This design was run with modified .lib files in place of the original ASAP7 PDK's. Gate delays, capacitances and power were changed (see the excerpt below), so these are not the results of the original ASAP7. The PDK's .lef, .gds and wire RC files are unchanged.

<file path="src/rtl/infeasi_res_s2_hls_deadlock_pkg.sv">
// Shared types and width helpers for the HLS deadlock report controller.
// Modules size their counters and index ports from their own parameters.
package infeasi_res_s2_hls_deadlock_pkg;

    localparam int STATE_W = 3;

    typedef enum logic [STATE_W-1:0] {
        ST_IDLE,
        ST_CONFIRM,
        ST_ORIGIN,
        ST_TRACE,
        ST_REPORT,
        ST_HOLD
    } state_t;

    // Width of a counter that must be able to hold max_val itself.
    function automatic int cnt_width(input int max_val);
        return (max_val < 1) ? 1 : $clog2(max_val + 1);
    endfunction

    // Width of an index into n entries. It is never narrower than one bit.
    function automatic int idx_width(input int n);
        return (n < 2) ? 1 : $clog2(n);
    endfunction

endpackage

</file>
<file path="src/rtl/infeasi_res_s2_hls_dl_prio_enc.sv">
// Lowest-set-bit priority encoder. It produces a one-hot vector and a binary index.
// The logic is purely combinational. An all-zero input gives all-zero outputs.
module infeasi_res_s2_hls_dl_prio_enc
    import infeasi_res_s2_hls_deadlock_pkg::*;
#(
    parameter  int PROC_NUM = 4,
    localparam int IDX_W    = idx_width(PROC_NUM)
) (
    input  logic [PROC_NUM-1:0] vec,
    output logic [PROC_NUM-1:0] onehot,
    output logic [IDX_W-1:0]    idx
);

    // NOTE: every output gets a default before the loop, so no latch can be inferred.
    always_comb begin
        onehot = '0;
        idx    = '0;
        // The scan runs from the top down, so the lowest set bit is written last and wins.
        for (int i = PROC_NUM - 1; i >= 0; i--) begin
            if (vec[i]) begin
                onehot    = '0;
                onehot[i] = 1'b1;
                idx       = IDX_W'(i);
            end
        end
    end

endmodule

</file>
<file path="src/rtl/infeasi_res_s2_hls_deadlock_report_ctrl.sv">
// Controller for deadlock confirmation, origin selection, token trace and reporting.
// Every output is registered. A deadlock is reported once, and only reset clears it.
module infeasi_res_s2_hls_deadlock_report_ctrl
    import infeasi_res_s2_hls_deadlock_pkg::*;
#(
    parameter  int PROC_NUM       = 4,
    parameter  int CONFIRM_CYCLES = 2,
    parameter  int TRACE_TIMEOUT  = 64,
    localparam int ORIGIN_W       = idx_width(PROC_NUM)
) (
    input  logic                clock,
    input  logic                reset,
    input  logic [PROC_NUM-1:0] dl_detect_vec,
    input  logic [PROC_NUM-1:0] dl_token_vec,
    output logic                dl_detect_global,
    output logic [PROC_NUM-1:0] origin_vec,
    output logic                token_clear,
    output logic                report_vld,
    input  logic                report_ack,
    output logic [PROC_NUM-1:0] report_proc_vec,
    output logic [ORIGIN_W-1:0] report_origin,
    output logic                report_timeout,
    output logic                deadlock_flag
);

    localparam int CONF_W  = cnt_width(CONFIRM_CYCLES);
    localparam int TRACE_W = cnt_width(TRACE_TIMEOUT);

    state_t              state, state_nxt;
    logic [CONF_W-1:0]   conf_cnt, conf_cnt_nxt, conf_next;
    logic [TRACE_W-1:0]  trace_cnt, trace_cnt_nxt, trace_inc;
    logic [PROC_NUM-1:0] det_onehot;
    logic [ORIGIN_W-1:0] det_idx;
    logic                token_back;

    logic                dl_detect_global_nxt, token_clear_nxt, report_vld_nxt;
    logic                report_timeout_nxt, deadlock_flag_nxt;
    logic [PROC_NUM-1:0] origin_vec_nxt, report_proc_vec_nxt;
    logic [ORIGIN_W-1:0] report_origin_nxt;

    infeasi_res_s2_hls_dl_prio_enc #(.PROC_NUM(PROC_NUM)) u_prio_enc (
        .vec    (dl_detect_vec),
        .onehot (det_onehot),
        .idx    (det_idx)
    );

    always_comb begin
        state_nxt            = state;
        conf_cnt_nxt         = conf_cnt;
        trace_cnt_nxt        = trace_cnt;
        dl_detect_global_nxt = dl_detect_global;
        origin_vec_nxt       = '0;
        token_clear_nxt      = 1'b0;
        report_vld_nxt       = report_vld;
        report_proc_vec_nxt  = report_proc_vec;
        report_origin_nxt    = report_origin;
        report_timeout_nxt   = report_timeout;
        deadlock_flag_nxt    = deadlock_flag;
        conf_next            = conf_cnt + 1'b1;
        trace_inc            = (trace_cnt == TRACE_W'(TRACE_TIMEOUT)) ? trace_cnt : trace_cnt + 1'b1;
        // report_origin holds the latched origin index from confirmation onward.
        token_back           = dl_token_vec[report_origin] & dl_detect_vec[report_origin];

        case (state)
            ST_IDLE, ST_CONFIRM: begin
                if (!(|dl_detect_vec)) begin
                    state_nxt    = ST_IDLE;
                    conf_cnt_nxt = '0;
                end else if (conf_next == CONF_W'(CONFIRM_CYCLES)) begin
                    state_nxt            = ST_ORIGIN;
                    conf_cnt_nxt         = '0;
                    origin_vec_nxt       = det_onehot;
                    report_proc_vec_nxt  = det_onehot;
                    report_origin_nxt    = det_idx;
                    dl_detect_global_nxt = 1'b1;
                    trace_cnt_nxt        = '0;
                end else begin
                    state_nxt    = ST_CONFIRM;
                    conf_cnt_nxt = conf_next;
                end
            end
            ST_ORIGIN: begin
                state_nxt     = ST_TRACE;
                trace_cnt_nxt = '0;
            end
            ST_TRACE: begin
                report_proc_vec_nxt = report_proc_vec | dl_token_vec;
                trace_cnt_nxt       = trace_inc;
                // If the token returns in the same cycle the trace times out, the return takes priority.
                if (token_back || trace_inc == TRACE_W'(TRACE_TIMEOUT)) begin
                    state_nxt          = ST_REPORT;
                    token_clear_nxt    = 1'b1;
                    report_timeout_nxt = !token_back;
                    report_vld_nxt     = 1'b1;
                    deadlock_flag_nxt  = 1'b1;
                end
            end
            ST_REPORT: begin
                if (report_ack) begin
                    state_nxt      = ST_HOLD;
                    report_vld_nxt = 1'b0;
                end
            end
            ST_HOLD: ;
            default: state_nxt = ST_IDLE;
        endcase
    end

    // NOTE: sequential state uses non-blocking assignments only. Reset clears every register.
    always_ff @(posedge clock) begin
        if (!reset) begin
            state            <= ST_IDLE;
            conf_cnt         <= '0;
            trace_cnt        <= '0;
            dl_detect_global <= 1'b0;
            origin_vec       <= '0;
            token_clear      <= 1'b0;
            report_vld       <= 1'b0;
            report_proc_vec  <= '0;
            report_origin    <= '0;
            report_timeout   <= 1'b0;
            deadlock_flag    <= 1'b0;
        end else begin
            state            <= state_nxt;
            conf_cnt         <= conf_cnt_nxt;
            trace_cnt        <= trace_cnt_nxt;
            dl_detect_global <= dl_detect_global_nxt;
            origin_vec       <= origin_vec_nxt;
            token_clear      <= token_clear_nxt;
            report_vld       <= report_vld_nxt;
            report_proc_vec  <= report_proc_vec_nxt;
            report_origin    <= report_origin_nxt;
            report_timeout   <= report_timeout_nxt;
            deadlock_flag    <= deadlock_flag_nxt;
        end
    end

endmodule

</file>
<file path="config.mk">
export PLATFORM = asap7
export DESIGN_NAME = infeasi_res_s2_hls_deadlock_report_ctrl
export DESIGN_NICKNAME = d
export VERILOG_FILES = /design/src/rtl/infeasi_res_s2_hls_deadlock_pkg.sv /design/src/rtl/infeasi_res_s2_hls_dl_prio_enc.sv /design/src/rtl/infeasi_res_s2_hls_deadlock_report_ctrl.sv
export SDC_FILE = /design/constraint.sdc
export NUM_CORES = 1
export LEC_CHECK = 0
export ABC_AREA = 0
export BC_NLDM_LIB_FILES = /design/modified/asap7sc7p5t_AO_RVT_FF_nldm_211120.lib /design/modified/asap7sc7p5t_INVBUF_RVT_FF_nldm_220122.lib /design/modified/asap7sc7p5t_OA_RVT_FF_nldm_211120.lib /design/modified/asap7sc7p5t_SIMPLE_RVT_FF_nldm_211120.lib /design/modified/asap7sc7p5t_SEQ_RVT_FF_nldm_220123.lib
export CORE_MARGIN = 0.75
export CORE_UTILIZATION = 35
export CORNER = BC
export CTS_BUF_LIST = BUFx4_ASAP7_75t_R BUFx8_ASAP7_75t_R BUFx16f_ASAP7_75t_R
export CTS_CLUSTER_SIZE = 28
export DETAILED_ROUTE_END_ITERATION = 7
export DONT_BUFFER_PORTS = 1
export PLACE_DENSITY = 0.49
export SLEW_MARGIN = 10
export SYNTH_ARGS = -nofsm -noshare
export SYNTH_HDL_FRONTEND = slang
export SYNTH_HIERARCHICAL = 1
export SYNTH_MINIMUM_KEEP_SIZE = 0
export SYNTH_SLANG_ARGS = --single-unit
</file>
<file path="constraint.sdc">
# times in ps, capacitances in fF
create_clock -name clock -period 380 [get_ports clock]
set_clock_uncertainty 5 [all_clocks]
set_input_delay 76 -clock clock [delete_from_list [all_inputs] [get_ports clock]]
set_output_delay 76 -clock clock [all_outputs]
set_load 0.5 [all_outputs]
</file>
<file path="asap7_excerpts/config.mk">
# From asap7/config.mk (excerpt)
# The design's config.mk overrides what is set with ?=.
export DONT_USE_CELLS          = *x1p*_ASAP7* *xp*_ASAP7*
export DONT_USE_CELLS          += SDF* ICG*
export PLACE_DENSITY ?= 0.60
export MIN_ROUTING_LAYER       ?= M2
export MIN_CLK_ROUTING_LAYER   ?= M4
export MAX_ROUTING_LAYER       ?= M7
</file>
<file path="asap7_excerpts/tech.lef">
# From asap7/lef/asap7_tech_1x_201209.lef (excerpt)
LAYER M2
  TYPE ROUTING ;
  DIRECTION HORIZONTAL ;
  WIDTH 0.018 ;
  PITCH 0.045 0.036 ;
END M2
LAYER M3
  TYPE ROUTING ;
  DIRECTION VERTICAL ;
  PITCH 0.036 ;
  WIDTH 0.018 ;
END M3
LAYER M4
  TYPE ROUTING ;
  DIRECTION HORIZONTAL ;
  PITCH 0.048 ;
  WIDTH 0.024 ;
END M4
LAYER M5
  TYPE ROUTING ;
  DIRECTION VERTICAL ;
  PITCH 0.048 ;
  WIDTH 0.024 ;
END M5
LAYER M6
  TYPE ROUTING ;
  DIRECTION HORIZONTAL ;
  PITCH 0.064 ;
  WIDTH 0.032 ;
END M6
LAYER M7
  TYPE ROUTING ;
  DIRECTION VERTICAL ;
  PITCH 0.064 ;
  WIDTH 0.032 ;
  TYPE ROUTING ;
  DIRECTION VERTICAL ;
END M7
# From asap7/lef/asap7sc7p5t_28_R_1x_220121a.lef (excerpt)
SITE asap7sc7p5t
  CLASS CORE ;
  SIZE 0.054 BY 0.270 ;
END asap7sc7p5t
</file>
<file path="asap7_excerpts/setRC.tcl">
# From asap7/setRC.tcl (excerpt)
# Resistance in kohm and capacitance in fF, per um of wire. Final timing uses extracted values instead.
set_layer_rc -layer M2 -resistance 4.62311E-02 -capacitance 1.84542E-01
set_layer_rc -layer M3 -resistance 3.63251E-02 -capacitance 1.53955E-01
set_layer_rc -layer M4 -resistance 2.03083E-02 -capacitance 1.89434E-01
set_layer_rc -layer M5 -resistance 1.93005E-02 -capacitance 1.71593E-01
set_layer_rc -layer M6 -resistance 1.18619E-02 -capacitance 1.76146E-01
set_layer_rc -layer M7 -resistance 1.25311E-02 -capacitance 1.47030E-01
set_wire_rc -signal -resistance 3.23151E-02 -capacitance 1.73323E-01
set_wire_rc -clock -resistance 5.13971E-02 -capacitance 1.44549E-01
</file>
<file path="asap7_excerpts/modified/cells.lib">
/* Modified .lib (not the original ASAP7 values) */
/* An excerpt, not the whole library; the values are the modified ones that the flow read. Cells:
   for some kinds of gate, the type with the most instances after synthesis of run 1. Some cells of
   the worst setup path after layout of run 1 are included. Some of that path's arcs have their
   delay table, with only the index points near the path's slews and loads. Further tables are
   examples, with their first few index points only. All files have the units and conditions of the
   first. Everything else is left out. */
/* /design/modified/asap7sc7p5t_AO_RVT_FF_nldm_211120.lib (modified) */
library (asap7sc7p5t_AO_RVT_FF_nldm_211120) {
  delay_model : table_lookup;
  capacitive_load_unit (1,ff);
  leakage_power_unit : "1pW";
  time_unit : "1ps";
  voltage_unit : "1V";
  nom_voltage : 0.77;
  lu_table_template (delay_template_7x7_x1) {
    variable_1 : input_net_transition;
    variable_2 : total_output_net_capacitance;
  }
  cell (AO21x1_ASAP7_75t_R) {
    area : 0.08748;
    leakage_power () {
      value : 66.4322;
    }
    pin (Y) {
      direction : output;
      function : "(A1 * A2) + (B)";
      timing () {
        related_pin : "A1";
        timing_sense : positive_unate;
        timing_type : combinational;
        cell_rise (delay_template_7x7_x1) {
          index_1 ("5, 10, 20");
          index_2 ("0.72, 1.44");
          values ( \
            "14.1513, 16.7619", \
            "15.159, 17.7738", \
            "16.8273, 19.49" \
          );
        }
      }
    }
    pin (A1) {
      direction : input;
      capacitance : 0.601408;
    }
    pin (A2) {
      direction : input;
      capacitance : 0.615148;
    }
    pin (B) {
      direction : input;
      capacitance : 0.615429;
    }
  }
}
/* /design/modified/asap7sc7p5t_INVBUF_RVT_FF_nldm_220122.lib (modified) */
library (asap7sc7p5t_INVBUF_RVT_FF_nldm_211120) {
  lu_table_template (delay_template_7x7_x1) {
    variable_1 : input_net_transition;
    variable_2 : total_output_net_capacitance;
  }
  cell (BUFx2_ASAP7_75t_R) {
    area : 0.0729;
    leakage_power () {
      value : 91.3275;
    }
    pin (Y) {
      direction : output;
      function : "A";
      timing () {
        related_pin : "A";
        timing_sense : positive_unate;
        timing_type : combinational;
        cell_rise (delay_template_7x7_x1) {
          index_1 ("5, 10, 20");
          index_2 ("1.44, 2.88");
          values ( \
            "22.7144, 26.8081", \
            "25.4438, 29.527", \
            "30.2806, 34.3384" \
          );
        }
      }
    }
    pin (A) {
      direction : input;
      capacitance : 0.502027;
    }
  }
  cell (INVx1_ASAP7_75t_R) {
    area : 0.04374;
    leakage_power () {
      value : 28.0499;
    }
    pin (Y) {
      direction : output;
      function : "!A";
      timing () {
        related_pin : "A";
        timing_sense : negative_unate;
        timing_type : combinational;
        cell_rise (delay_template_7x7_x1) {
          index_1 ("5, 10, 20");
          index_2 ("0.72, 1.44, 2.88");
          values ( \
            "8.59726, 11.8663, 18.2675", \
            "11.0438, 14.6499, 21.0223", \
            "14.5062, 19.2962, 26.8441" \
          );
        }
      }
    }
    pin (A) {
      direction : input;
      capacitance : 0.683716;
    }
  }
}
/* /design/modified/asap7sc7p5t_OA_RVT_FF_nldm_211120.lib (modified) */
library (asap7sc7p5t_OA_RVT_FF_nldm_211120) {
  lu_table_template (delay_template_7x7_x1) {
    variable_1 : input_net_transition;
    variable_2 : total_output_net_capacitance;
  }
  power_lut_template (power_template_7x7_x1) {
    variable_1 : input_transition_time;
    variable_2 : total_output_net_capacitance;
  }
  cell (OA211x2_ASAP7_75t_R) {
    area : 0.11664;
    leakage_power () {
      value : 159.311;
    }
    pin (Y) {
      direction : output;
      function : "(A1 * B * C) + (A2 * B * C)";
      internal_power () {
        related_pin : "C";
        when : "(!A1 * A2 * B)";
        rise_power (power_template_7x7_x1) {
          index_1 ("5, 10");
          index_2 ("1.44, 2.88, 5.76");
          values ( \
            "0.171728, 0.176218, 0.183127", \
            "0.170136, 0.174473, 0.181443" \
          );
        }
      }
    }
    pin (A1) {
      direction : input;
      capacitance : 0.524931;
    }
    pin (A2) {
      direction : input;
      capacitance : 0.553306;
    }
    pin (B) {
      direction : input;
      capacitance : 0.423906;
    }
    pin (C) {
      direction : input;
      capacitance : 0.433843;
    }
  }
  cell (OA21x2_ASAP7_75t_R) {
    area : 0.10206;
    pin (Y) {
      direction : output;
      function : "(A1 * B) + (A2 * B)";
      timing () {
        related_pin : "A2";
        timing_sense : positive_unate;
        timing_type : combinational;
        cell_rise (delay_template_7x7_x1) {
          index_1 ("10, 20, 40");
          index_2 ("2.88, 5.76");
          values ( \
            "21.0448, 25.8475", \
            "24.0363, 28.8412", \
            "28.2118, 33.092" \
          );
        }
      }
    }
    pin (A1) {
      direction : input;
      capacitance : 0.599806;
    }
    pin (A2) {
      direction : input;
      capacitance : 0.629035;
    }
    pin (B) {
      direction : input;
      capacitance : 0.617231;
    }
  }
}
/* /design/modified/asap7sc7p5t_SIMPLE_RVT_FF_nldm_211120.lib (modified) */
library (asap7sc7p5t_SIMPLE_RVT_FF_nldm_250407) {
  lu_table_template (delay_template_7x7) {
    variable_1 : input_net_transition;
    variable_2 : total_output_net_capacitance;
  }
  power_lut_template (power_template_7x7) {
    variable_1 : input_transition_time;
    variable_2 : total_output_net_capacitance;
  }
  cell (AND2x4_ASAP7_75t_R) {
    area : 0.1458;
    pin (Y) {
      direction : output;
      function : "(A * B)";
      timing () {
        related_pin : "B";
        timing_sense : positive_unate;
        timing_type : combinational;
        cell_rise (delay_template_7x7) {
          index_1 ("10, 20");
          index_2 ("2.88, 5.76, 11.52");
          values ( \
            "26.2056, 30.4173, 37.7107", \
            "30.5628, 34.7993, 42.0903" \
          );
        }
      }
    }
    pin (A) {
      direction : input;
      capacitance : 1.04931;
    }
    pin (B) {
      direction : input;
      capacitance : 1.01119;
    }
  }
  cell (AND3x1_ASAP7_75t_R) {
    area : 0.08748;
    cell_leakage_power : 95.4338;
    leakage_power () {
      value : 95.4338;
    }
    pin (Y) {
      direction : output;
      function : "(A * B * C)";
      timing () {
        related_pin : "A";
        timing_sense : positive_unate;
        timing_type : combinational;
        cell_rise (delay_template_7x7) {
          index_1 ("20, 40, 80");
          index_2 ("0.72, 1.44");
          values ( \
            "33.5408, 37.9434", \
            "39.3091, 43.7558", \
            "47.4794, 51.9719" \
          );
        }
      }
      internal_power () {
        related_pin : "C";
        rise_power (power_template_7x7) {
          index_1 ("5, 10, 20");
          index_2 ("0.72, 1.44");
          values ( \
            "0.372989, 0.383118", \
            "0.36199, 0.37201", \
            "0.351786, 0.358341" \
          );
        }
      }
    }
    pin (A) {
      direction : input;
      capacitance : 0.607589;
    }
    pin (B) {
      direction : input;
      capacitance : 0.569576;
    }
    pin (C) {
      direction : input;
      capacitance : 0.600238;
    }
  }
  cell (AND5x1_ASAP7_75t_R) {
    area : 0.11664;
    pin (Y) {
      direction : output;
      function : "(A * B * C * D * E)";
      timing () {
        related_pin : "E";
        timing_sense : positive_unate;
        timing_type : combinational;
        cell_rise (delay_template_7x7) {
          index_1 ("10, 20");
          index_2 ("5.76, 11.52, 23.04");
          values ( \
            "74.1863, 101.077, 152.588", \
            "75.8967, 102.786, 154.306" \
          );
        }
      }
    }
    pin (A) {
      direction : input;
      capacitance : 0.526176;
    }
    pin (B) {
      direction : input;
      capacitance : 0.484566;
    }
    pin (C) {
      direction : input;
      capacitance : 0.483252;
    }
    pin (D) {
      direction : input;
      capacitance : 0.482953;
    }
    pin (E) {
      direction : input;
      capacitance : 0.521177;
    }
  }
  cell (NAND2x1_ASAP7_75t_R) {
    area : 0.08748;
    cell_leakage_power : 95.6599;
    leakage_power () {
      value : 95.6599;
    }
    pin (Y) {
      direction : output;
      function : "(!A) + (!B)";
      timing () {
        related_pin : "A";
        timing_sense : negative_unate;
        timing_type : combinational;
        cell_rise (delay_template_7x7) {
          index_1 ("5, 10, 20");
          index_2 ("0.72, 1.44, 2.88");
          values ( \
            "7.83249, 9.85477, 13.7858", \
            "9.48792, 11.5223, 15.4801", \
            "12.4172, 14.8378, 18.9516" \
          );
        }
      }
    }
    pin (A) {
      direction : input;
      capacitance : 1.02503;
    }
    pin (B) {
      direction : input;
      capacitance : 1.02652;
    }
  }
  cell (NOR2x1_ASAP7_75t_R) {
    area : 0.08748;
    cell_leakage_power : 70.6443;
    leakage_power () {
      value : 70.6443;
    }
    pin (Y) {
      direction : output;
      function : "(!A * !B)";
      timing () {
        related_pin : "A";
        timing_sense : negative_unate;
        timing_type : combinational;
        cell_rise (delay_template_7x7) {
          index_1 ("5, 10");
          index_2 ("0.72, 1.44");
          values ( \
            "12.0814, 15.4451", \
            "14.2515, 17.7225" \
          );
        }
      }
    }
    pin (A) {
      direction : input;
      capacitance : 0.893341;
    }
    pin (B) {
      direction : input;
      capacitance : 0.905436;
    }
  }
  cell (OR3x1_ASAP7_75t_R) {
    area : 0.08748;
    cell_leakage_power : 64.798;
    leakage_power () {
      value : 64.798;
    }
    pin (Y) {
      direction : output;
      function : "(A) + (B) + (C)";
    }
    pin (A) {
      direction : input;
      capacitance : 0.47066;
    }
    pin (B) {
      direction : input;
      capacitance : 0.441495;
    }
    pin (C) {
      direction : input;
      capacitance : 0.465313;
    }
  }
  cell (OR5x2_ASAP7_75t_R) {
    area : 0.13122;
    pin (Y) {
      direction : output;
      function : "(A) + (B) + (C) + (D) + (E)";
      timing () {
        related_pin : "A";
        timing_sense : positive_unate;
        timing_type : combinational;
        cell_rise (delay_template_7x7) {
          index_1 ("20, 40");
          index_2 ("2.88, 5.76, 11.52");
          values ( \
            "27.1364, 32.4381, 42.2911", \
            "32.5647, 37.9392, 47.8295" \
          );
        }
      }
    }
    pin (A) {
      direction : input;
      capacitance : 0.408429;
    }
    pin (B) {
      direction : input;
      capacitance : 0.376231;
    }
    pin (C) {
      direction : input;
      capacitance : 0.374799;
    }
    pin (D) {
      direction : input;
      capacitance : 0.37471;
    }
    pin (E) {
      direction : input;
      capacitance : 0.40493;
    }
  }
}
/* /design/modified/asap7sc7p5t_SEQ_RVT_FF_nldm_220123.lib (modified) */
library (asap7sc7p5t_SEQ_RVT_FF_nldm_220123) {
  lu_table_template (delay_template_7x7) {
    variable_1 : input_net_transition;
    variable_2 : total_output_net_capacitance;
  }
  power_lut_template (passive_power_template_7x1) {
    variable_1 : input_transition_time;
  }
  cell (DFFHQNx1_ASAP7_75t_R) {
    area : 0.2916;
    leakage_power () {
      value : 119.051;
    }
    pin (QN) {
      direction : output;
      function : "IQN";
      timing () {
        related_pin : "CLK";
        timing_sense : non_unate;
        timing_type : rising_edge;
        cell_rise (delay_template_7x7) {
          index_1 ("20, 40, 80");
          index_2 ("1.44, 2.88, 5.76");
          values ( \
            "53.1803, 60.2052, 71.9676", \
            "57.9686, 64.9911, 76.752", \
            "64.1912, 71.2151, 82.9778" \
          );
        }
      }
    }
    pin (CLK) {
      direction : input;
      capacitance : 0.54811;
      internal_power () {
        when : "(!D * !QN)";
        fall_power (passive_power_template_7x1) {
          index_1 ("5, 10, 20");
          values ( \
            "0.481759, 0.47787, 0.474409" \
          );
        }
      }
    }
    pin (D) {
      direction : input;
      capacitance : 0.652417;
    }
    ff (IQN,IQNN) {
      clocked_on : "CLK";
      next_state : "!D";
    }
  }
}
</file>
# results with the modified .lib
---- The excerpt's cells in the synthesized netlist of run 1 ----
cells by type
  cell type                      count  area of all instances (um2)
  DFFHQNx1                       27     7.873
  INVx1                          26     1.137
  AND3x1                         15     1.312
  OA211x2                        12     1.400
  OA21x2                         10     1.021
  AO21x1                         8      0.700
  NAND2x1                        6      0.525
  OR3x1                          5      0.437
  BUFx2                          5      0.364
  NOR2x1                         4      0.350
  AND2x4                         1      0.146
  OR5x2                          1      0.131
  AND5x1                         1      0.117
  types not in the excerpt (16)  44     4.520
  all cells                      165    20.033

---- Worst setup path after layout of run 1, arc by arc ----
With extracted wires. A load is pins plus wire; the timer also models wire resistance, so a delay can differ from the table's value at that load.
start of the path
  kind .................................... reg-to-reg
  launch clock arrival .................... 75.2 ps
arc by arc
  cell type  pins     edges       input wire delay (ps)  input slew (ps)  fanout  output load (fF)  arc delay (ps)
  DFFHQNx1   CLK->QN  rise->rise  0.0                    39.2             6       4.66              71.8
  AND3x1     A->Y     rise->rise  0.6                    48.2             1       0.60              40.2
  AND5x1     E->Y     rise->rise  0.1                    15.2             2       2.10              57.9
  OR5x2      A->Y     rise->rise  0.3                    34.5             3       3.38              31.8
  OA21x2     A2->Y    rise->rise  0.6                    18.6             5       4.18              25.7
  AND2x4     B->Y     rise->rise  0.2                    19.4             1       0.79              27.2
at the end point
  arrival time ............................ 331.7 ps
  required time ........................... 442.0 ps
  slack ................................... 110.3 ps

# results with the modified .lib
==> out/summary.md, run 1 <==
The number of global-route vias before repair is 1309, and the data arrival time of the critical path is 332 ps. The wire length on M2 was 165 µm; the number of vias per cell was 6.51. Summed over all layers, the global routing overflow is 0. For the final hold slack, the log shows 3.25 ps. The Yosys step of the flow raised 33 warnings. After clock tree synthesis, the clock-pin slew on the worst setup and hold paths is 39 ps. The routed design uses 155 µm of M3 wire.

After synthesis, the largest family of logic cells by area is simple AND/OR/NAND/NOR gates. The ratio of final minimum period to clock period came out at 0.710. Synthesis handed over a netlist of 165 instances. Number of H-tree branching levels: 1. The first global-routing pass estimated 601 µm of wire. The logs give 0.134 mW for the cell-internal power and 0 for the final number of setup-violating endpoints. Summing every instance area after synthesis gives 20.0 µm².

In this run, CTS created clock tree buffers numbering 3. After detailed routing, the average wire length per cell comes to 1.74 µm. The predominant post-synthesis flop cell is DFFHQNx1.

Post-route core utilization: 0.398. The first-pass iteration count of the detailed router was 2. The logs give 82.2 µm² for the die area and 0.223 mW for the total power.

Routed wire length on M4: 39 µm. The logs give 0 for the final-report max-slew violation count and 442 ps for the worst path required time. The summed negative setup slack over all endpoints was 0 ps. The fraction of layout instances using a drive strength above 1 is 0.325. From bottom edge to top edge, the die measures 9.07 µm.

Derived from the worst setup path, the maximum achievable clock frequency is 3710 MHz. Areal power density over the cells: 10200 mW/mm². TritonCTS built the clock tree. After clock tree synthesis, the repair step resized 0 gates. The core region is 54.7 µm². The proportion of register bits with asynchronous set or reset after synthesis was 0; the die width was 9.07 µm.

The path class of the tightest hold or removal check is input port to register. Setup repair after global routing left no endpoint under its margin. The total routing resource utilization after global routing is 0.0592, and the worst slew margin relative to its limit is 0.725. The critical path in this run is classified as register to register. The actual transition at the worst max-transition pin is 88.0 ps. The tools report the number of nets in the final layout as 178. The number of failing hold endpoints at the final stage is 0. The sort of element at the end of the critical path is a register. Of all nets on the critical path, the largest fanout is 6. The later pin in the worst-skew pair is clocked with a latency of 77 ps. The logs give 0.423 for the part of the total power dissipated in sequential elements and 274 µm for the placed wire-length estimate after detailed placement. In this run the clock root is driven by a BUFx4. The remaining antenna violation count is 0. The repair_antennas step left the layout with diodes totalling 0. The area fraction of the dominant cell type after synthesis is 0.393, and the total nets after synthesis is 176. Number of top-level pins: 26. The register bit count reported by yosys was 27. The proportion of power drawn by combinational gates was 0.351; the site row count was 27.

Leaving out fill and tap cells, the most frequent cell in the layout is DFFHQNx1. In the layout the commonest cells are 27 x DFFHQNx1, 26 x INVx1, 15 x AND3x1. Counting every sink on the clock net gives 27. The clock period minus worst slack works out to 270 ps. For this design the total switching power over the nets is 0.0887 mW.

The nature of the critical path startpoint is a register. The number of port buffers is 0, and the total number of vias is 1432. The max-capacitance violation count is 0, and the fraction of power spent switching nets is 0.399.

Leakage power of the design: 15.0 nW. The flow ran to the end, and the final reports show no timing, DRC or antenna violations. The run gives 0.366 as the initial core utilization. The complex-gate fraction of the synthesized area was 0.210. In the routed design, unresolved DRC markers number 0. After synthesis, the cell types taking the most area are DFFHQNx1 39%, OA211x2 7.0%, AND3x1 6.6%.

The post-synthesis share of cell area spent on full adders, half adders and majority gates works out to 0. The run gives 286 as the layout filler cell count. The xor and xnor area share after synthesis was 0. The tools report the part of the power in the clock network as 0.227. The number of design-rule violations left by the first detailed-router iteration is 26. The post-synthesis cell type count is 29, and the pin count of the biggest net entering global routing is 17. Mean instance size in the synthesized netlist: 0.121 µm².

Relative to the synthesized area, the layout overhead comes to 8.66%. The biggest area contributor in the post-synthesis netlist is DFFHQNx1. The logs give 0.393 for the portion of the post-synthesis area used by sequential elements and 2 for the clock tree buffer depth. For this block, the routed nets add up to 383 µm of wire. Routability-driven placement finished with a final weighted congestion of 0.508.

In this run the top signal layer used is M5. The worst-case IR drop observed on VDD is 2.11 mV. Simple-gate area share of the yosys netlist: 0.309.
-- final timing paths --
path / endpoint / from / slack [ps] / cells after the start
max: token_clear / trace_cnt[1] / 110 / 5
min: trace_cnt[6] / reset / 3 / 1
max reg2reg: token_clear / trace_cnt[1] / 110 / 5
min reg2reg: trace_cnt[5] / trace_cnt[5] / 60 / 1
-- critical path, stage by stage, from the launching register on --
cell	delay [ps]
DFFHQNx1	72
AND3x1	40
AND5x1	58
OR5x2	32
OA21x2	26
AND2x4	27
-- Yosys cell counts, drive strengths merged (2+ instances only) --
master / n
INV: 29
DFFHQN: 27
AND3: 16
OA211: 12
AND2: 10
OA21: 10
AO21: 8
OR3: 8
AND4: 7
BUF: 6
NAND2: 6
NOR2: 5
OR2: 5
OAI21: 4
OR4: 3
AO32: 2
AOI21: 2
NOR3: 2
-- layout make-up --
cell class | instances | area [µm²] | share of cell area
timing repair buffer | 3 | 0.233 | 0.0107
clock buffer | 3 | 0.306 | 0.0141
inverter | 29 | 1.31 | 0.0603
multi-input combinational | 103 | 10.4 | 0.477
clock inverter | 1 | 0.0875 | 0.00402
sequential | 27 | 7.87 | 0.362
tap | 54 | 1.57 | 0.0723
-- metal layers --
metal	vias to the layer above	global-route usage
M2	754	0.145
M4	25	0.0207
M7	-	0
M1	569	-
M5	0	0.0228
M6	0	0
M3	84	0.102
-- power groups by stage --
stage / Clock [mW] / Sequential [mW] / Combinational [mW]
3_3_place_gp: 0 / 0.0968 / 0.0762
4_1_cts: 0.0510 / 0.0942 / 0.0781
6_report: 0.0504 / 0.0941 / 0.0780
5_1_grt: 0.0543 / 0.0950 / 0.0829
3_5_place_dp: 0 / 0.0968 / 0.0765
2_1_floorplan: 0 / 0.0957 / 0.0712
-- registers in the layout, indices dropped and copies added (netlist names), 2 cells and up --
| signal | flops |
|---|---|
| trace_cnt | 7 |
| state | 3 |
| report_proc_vec | 4 |
| report_origin | 2 |
| conf_cnt | 2 |
| origin_vec | 4 |
-- repair_timing --
| item | CTS | global route |
|---|---|---|
| setup buffers | 0 | 0 |
| endpoints found under the hold margin | 16 | 0 |
| hold buffers | 2 | 0 |
-- through the flow --
step           area (µm²)  instances  setup WS, ps
2_1_floorplan        20.0        165           115
3_3_place_gp         21.2        214           111
3_5_place_dp         21.2        214           112
4_1_cts              21.8        220           110
5_1_grt              21.8        220           102
6_report             21.8        220           110
-- cells by family after synthesis --
| family | count (synthesis) |
|---|---|
| compound gates | 39 |
| simple gates | 64 |
| flops | 27 |
| buf+inv | 35 |
Note: power is estimated with default switching activity, not from simulation.
==> run 2, diff against run 1 <==
Settings changed: PLACE_DENSITY 0.49 to 0.51.
Clock period 380 ps to 230 ps, I/O delays scaled along.
# results with the modified .lib
==> out/summary.md, run 2 (synthesis results as in run 1) <==
The stage delay of the slowest cell on the critical path works out to 61 ps. The worst hold path belongs to the class input port to register. Post-synthesis to final-layout area growth: 23.9%. Walking the worst path, the cells encountered are INVx2 -> BUFx3 -> BUFx3.

Dividing the detail-routed wire length by the instance count gives 1.61 µm. Most heavily used metal layer in global routing: M2. The register area came out at 7.89 µm². The tools report the first-pass GRT wire length as 661 µm. The global routing usage on M2 is 0.161, and the footprint of the multi-input gates is 10.7 µm². The worst path required time came out at 179 ps. In the routed design, unresolved DRC markers number 0. The floorplan step set the die width to 9.07 µm. Counting the fill cells in the layout gives 277.

The nature of the critical path startpoint was a register. The total inserted antenna cells is 0, and the number of top-level pins is 26. The maximum clock frequency came out at 3900 MHz. By instance count, the cell type seen most on the critical path is BUFx3. The actual transition at the worst max-transition pin is 125 ps, and the initial core utilization is 0.366.

The largest registers in the layout are trace_cnt x7, origin_vec x4, report_proc_vec x4. The flow ran to the end, but the final reports show violations. Across the VDD grid, the largest voltage drop is 3.20 mV. The max-capacitance violation count is 0.

The total routing resource utilization after global routing is 0.0643, and the number of vias per cell is 6.25. Before antenna repair, the detailed router went through 4 iterations. The later pin in the worst-skew pair is clocked with a latency of 77 ps. The die covers 82.2 µm². The worst slew margin relative to its limit was 0.609; the M4 layer usage reported by global route was 0.0228.

Leaving out fill and tap cells, the most frequent cells in the layout are 26 x DFFHQNx1, 25 x INVx1, 23 x BUFx3. The areal power density over the cells was 16300 mW/mm²; the number of port buffers was 0. The final reports fail on negative setup slack. The fraction of layout instances using a drive strength above 1 was 0.457; the number of sinks handled by clock tree synthesis was 27.

Largest register by flop count: trace_cnt. After the last flow step, the layout net total stands at 209. In this run the vertical extent of the chip is 9.07 µm. The placed wire-length estimate after detailed placement was 290 µm.

The final estimated routing congestion in global placement was 0.558. The tools report the sort of element at the end of the critical path as an output pin. The number of H-tree branching levels is 1.

The commonest non-fill, non-tap cell in the layout is DFFHQNx1. The run gives -26.5 ps as the minimum setup slack in the final design. Final number of setup-violating endpoints: 9. For this run the aggregate overflow at the end of global routing stands at 0. The number of buffer and inverter stages on the critical path was 3; the pin count of the biggest net entering global routing was 31. Summed over all layers, the routed wires come to 405 µm. The clock period minus worst slack is 257 ps, and the leakage power of the design is 18.9 nW.

The register with the most flip-flops in the layout has 7 of them. The tools report the number of failing hold endpoints at the final stage as 0. The summed negative setup slack over all endpoints was -143 ps. The floorplan has 27 rows. The run gives 0 as the final-report max-slew violation count. Setup repair after global routing could not meet its margin everywhere. Clock tree synthesis inserted a total of 3 buffers. The M3 track demand over resource was 0.114; the data arrival time of the critical path was 206 ps. The worst setup path is of the register to output pin kind. The ratio of final minimum period to clock period was 1.12; the worst setup timing slack at the placement stage was -15.5 ps. TritonCTS built the clock tree. The longest clock path from root to sink contains 2 buffers. After the first detailed-routing iteration, the DRC count stood at 24.

After clock tree synthesis, the clock-pin slew on the worst setup and hold paths is 41 ps. The routed layout has 1569 vias. The cell family contributing the most delay on the critical path is buffers and inverters.

The placeable core region was 54.7 µm². In this run the clock root is driven by a BUFx4. In this run the worst path has a maximum fanout of 2. The slowest cell on the critical path is DFFHQNx1. For the number of global-route vias before repair, the log shows 1450. The detail route stage leaves a number of antenna-violating nets equal to 0.
run 2: timing repair:
item                                    4_1_cts  5_1_grt
gates resized for setup                       1        7
cloned                                        1        0
hold buffers                                  8        0
setup buffers                                 5        0
endpoints found under the setup margin       20       18
endpoints found under the hold margin        27        0
pin swaps                                    10        5
run 2: layout make-up:
type,instances,share of cell area
clock inverter,1,0.00352
timing repair buffer,33,0.116
inverter,29,0.0540
sequential,27,0.318
tap,54,0.0634
multi-input combinational,104,0.433
clock buffer,3,0.0123
run 2: worst min-delay path, cell delays in order:
cell,delay [ps]
AO21x1,12
AND2x2,22
OA211x2,24
run 2: power by group:
part,total (mW),switching (mW),internal (mW)
clock,0.0828,0.0617,0.0211
sequential,0.153,0.0136,0.140
combinational,0.169,0.0849,0.0842
run 2: metal layers:
metal,vias to the layer above,wire length (µm)
M2,826,175
M1,634,-
M7,-,0
M5,0,19
M3,91,170
M4,18,40
M6,0,0
run 2: final timing paths:
check / from / to / slack (ps) / depth (start not counted)
worst min register to register: deadlock_flag / deadlock_flag / 62 / 2
worst min-delay path: dl_detect_vec[1] / report_origin[0] / 3 / 3
worst max-delay path: report_origin[0] / report_origin[0] / -27 / 3
worst max register to register: trace_cnt[3] / token_clear / -17 / 5
run 2: per-stage QoR:
stage	utilization	cell area, µm²	cells	total power, mW	hold WS [ps]
floorplan	-	20.2	165	0.280	53.5
global placement	0.423	23.2	234	0.306	43.1
detailed placement	0.423	23.2	234	0.307	43.3
CTS	0.450	24.6	251	0.402	2.81
global route	0.454	24.8	251	0.422	3.40
finish	0.454	24.8	251	0.405	3.22
==> run 3, diff against run 2 <==
Settings changed: SKIP_CTS_REPAIR_TIMING set to 1.
# results with the modified .lib
==> out/summary.md, run 3 (synthesis results as in run 1) <==
The run finished, with violations left. The final reports fail on negative setup slack. The number of nets in the final layout is 205. Walking the worst path, the cells encountered are INVx2 -> BUFx3 -> BUFx3.

Detailed placement finished with a half-perimeter wire length of 290 µm. Fill cells in the final layout number 273. In the final layout, the registers with the most flip-flops are trace_cnt x7, origin_vec x4, report_proc_vec x4. At the end of routability-driven placement, the weighted congestion stood at 0.558.

The routed design has 399 µm of wire. The areal power density over the cells was 16300 mW/mm². The part of the power in the clock network is 0.208.

Derived from the worst setup path, the maximum achievable clock frequency is 3830 MHz. The minimum setup slack in the final design is -31.1 ps. The data arrival time of the critical path came out at 210 ps. The sort of element at the end of the critical path was an output pin. CTS saw 27 sinks. The number of global-route vias before repair came out at 1341. Part of the total power dissipated in sequential elements: 0.386. At the placement stage, the worst setup path has a slack of -15.5 ps. The repair_antennas step left the layout with diodes totalling 0. In this design, the stage delay of the slowest critical-path cell is 64 ps. Clock latency on the worst-skew pair, taken at its later pin, is 77 ps. For the remaining antenna violation count, the log shows 0. From synthesis to final layout, the design area changed by 22.1%.

The total routing resource utilization after global routing was 0.0598. Net switching component of the power: 0.159 mW. For this run, design rule violations remaining after detail routing come to 0.

At the worst endpoint, the required time is 179 ps. The number of clock buffers added by TritonCTS is 3. Class of the most critical setup path: register to output pin. In this design, the largest share of critical-path delay is due to buffers and inverters. The number of failing hold endpoints at the final stage came out at 0. The library cell used most frequently in the layout, excluding fill and tap cells, is DFFHQNx1. For this run the aggregate overflow at the end of global routing stands at 0. In this run, the number of DRC markers left after iteration 0 of detailed routing was 29.

For the clock tree buffer depth, the log shows 2. Number of H-tree branching levels: 1. Among the stages of the critical path, the cell type that occurs most often is BUFx3. The run gives 0.405 as the proportion of power drawn by combinational gates. In this run the worst path has a maximum fanout of 3. The analysis attributes to cell leakage a power of 18.6 nW. The tightest hold path in the finished design has a slack of 3.42 ps. The run gives 26 as the number of top-level pins. The slowest cell on the critical path was DFFHQNx1.

The fraction of layout instances using a drive strength above 1 was 0.446; the max-capacitance violation count was 0. Initial core utilization: 0.366. Clock-pin slew was measured on the worst setup and hold paths at 41 ps.

Entering global routing, the biggest net connects 31 pins. Counting flops per register, the top entry is trace_cnt. In the layout the commonest cells are 26 x DFFHQNx1, 25 x INVx1, 20 x BUFx3. The tools report the placeable core region as 54.7 µm². Across the VDD grid, the largest voltage drop is 3.15 mV.

Clock root buffer master: BUFx4. Setup repair after global routing could not meet its margin everywhere. The first-pass GRT wire length was 613 µm. Worst slew margin relative to its limit: 0.616.

The clock period minus worst slack is 261 ps. Dividing the detail-routed via count by the number of cells gives 6.19. STA classifies the critical path startpoint as a register.

The cell-internal power is 0.240 mW, and the number of port buffers is 0. The die covers 82.2 µm². The first-pass iteration count of the detailed router is 4. The fraction of power spent switching nets came out at 0.398. TritonCTS built the clock tree. The final-report max-slew violation count was 0; the total power was 0.399 mW.

For the pin with the worst max-slew slack, the measured transition is 123 ps. The floorplan step set the die width to 9.07 µm. The register with the most flip-flops in the layout has 7 of them. The min-delay analysis places its worst path in the category input port to register. Setup slack on the worst reg-to-reg path comes out at -18 ps.

The floorplan has 27 rows. The number of buffers and inverters on the critical path is 3. The final routed wire length divided by cell count is 1.62 µm, and the total number of vias is 1530. The vertical extent of the die came out at 9.07 µm. Setup violations remaining at the end of the flow were counted as 9. The ratio of final minimum period to clock period is 1.14.
-- run 3: path summary, 6_finish.rpt --
| kind | start | endpoint | depth (start not counted) |
|---|---|---|---|
| worst max-delay path | report_origin[0] | report_origin[0] | 3 |
| worst min-delay path | report_ack | report_vld | 3 |
| worst max register to register | trace_cnt[3] | token_clear | 5 |
| worst min register to register | deadlock_flag | deadlock_flag | 2 |
-- run 3: tightest hold or removal path: stages --
cell,delay (ps)
AND3x1,26
NOR2x1,13
OA21x2,19
-- run 3: layout make-up --
| type | instances | area [µm²] | area share |
|---|---|---|---|
| Multi-Input combinational cell | 104 | 10.7 | 0.439 |
| Sequential cell | 27 | 7.89 | 0.322 |
| Timing Repair Buffer | 29 | 2.52 | 0.103 |
| Tap cell | 54 | 1.57 | 0.0644 |
| Inverter | 29 | 1.34 | 0.0548 |
| Clock buffer | 3 | 0.306 | 0.0125 |
| Clock inverter | 1 | 0.0875 | 0.00358 |
-- run 3: per-layer routing --
| metal | routed length (µm) | vias to the layer above | track usage |
|---|---|---|---|
| M7 | 0 | - | 0 |
| M4 | 41 | 15 | 0.0228 |
| M6 | 0 | 0 | 0 |
| M2 | 169 | 807 | 0.147 |
| M1 | - | 626 | - |
| M3 | 165 | 82 | 0.103 |
| M5 | 21 | 0 | 0.0201 |
-- run 3: metrics by stage --
stage	utilization	cell area (µm²)	cells	TNS, ps
after floorplan	-	20.2	165	-146
after global placement	0.423	23.2	234	-105
after detailed placement	0.423	23.2	234	-131
after CTS	0.431	23.6	238	-212
after global routing	0.447	24.5	247	-214
final	0.447	24.5	247	-139
-- run 3: power by group through the flow --
| stage | logic, mW | registers [mW] | clock network [mW] |
|---|---|---|---|
| finish | 0.162 | 0.154 | 0.0830 |
| global route | 0.171 | 0.155 | 0.0870 |
| CTS | 0.150 | 0.153 | 0.0842 |
| detailed placement | 0.149 | 0.158 | 0 |
| global placement | 0.148 | 0.158 | 0 |
| floorplan | 0.120 | 0.160 | 0 |
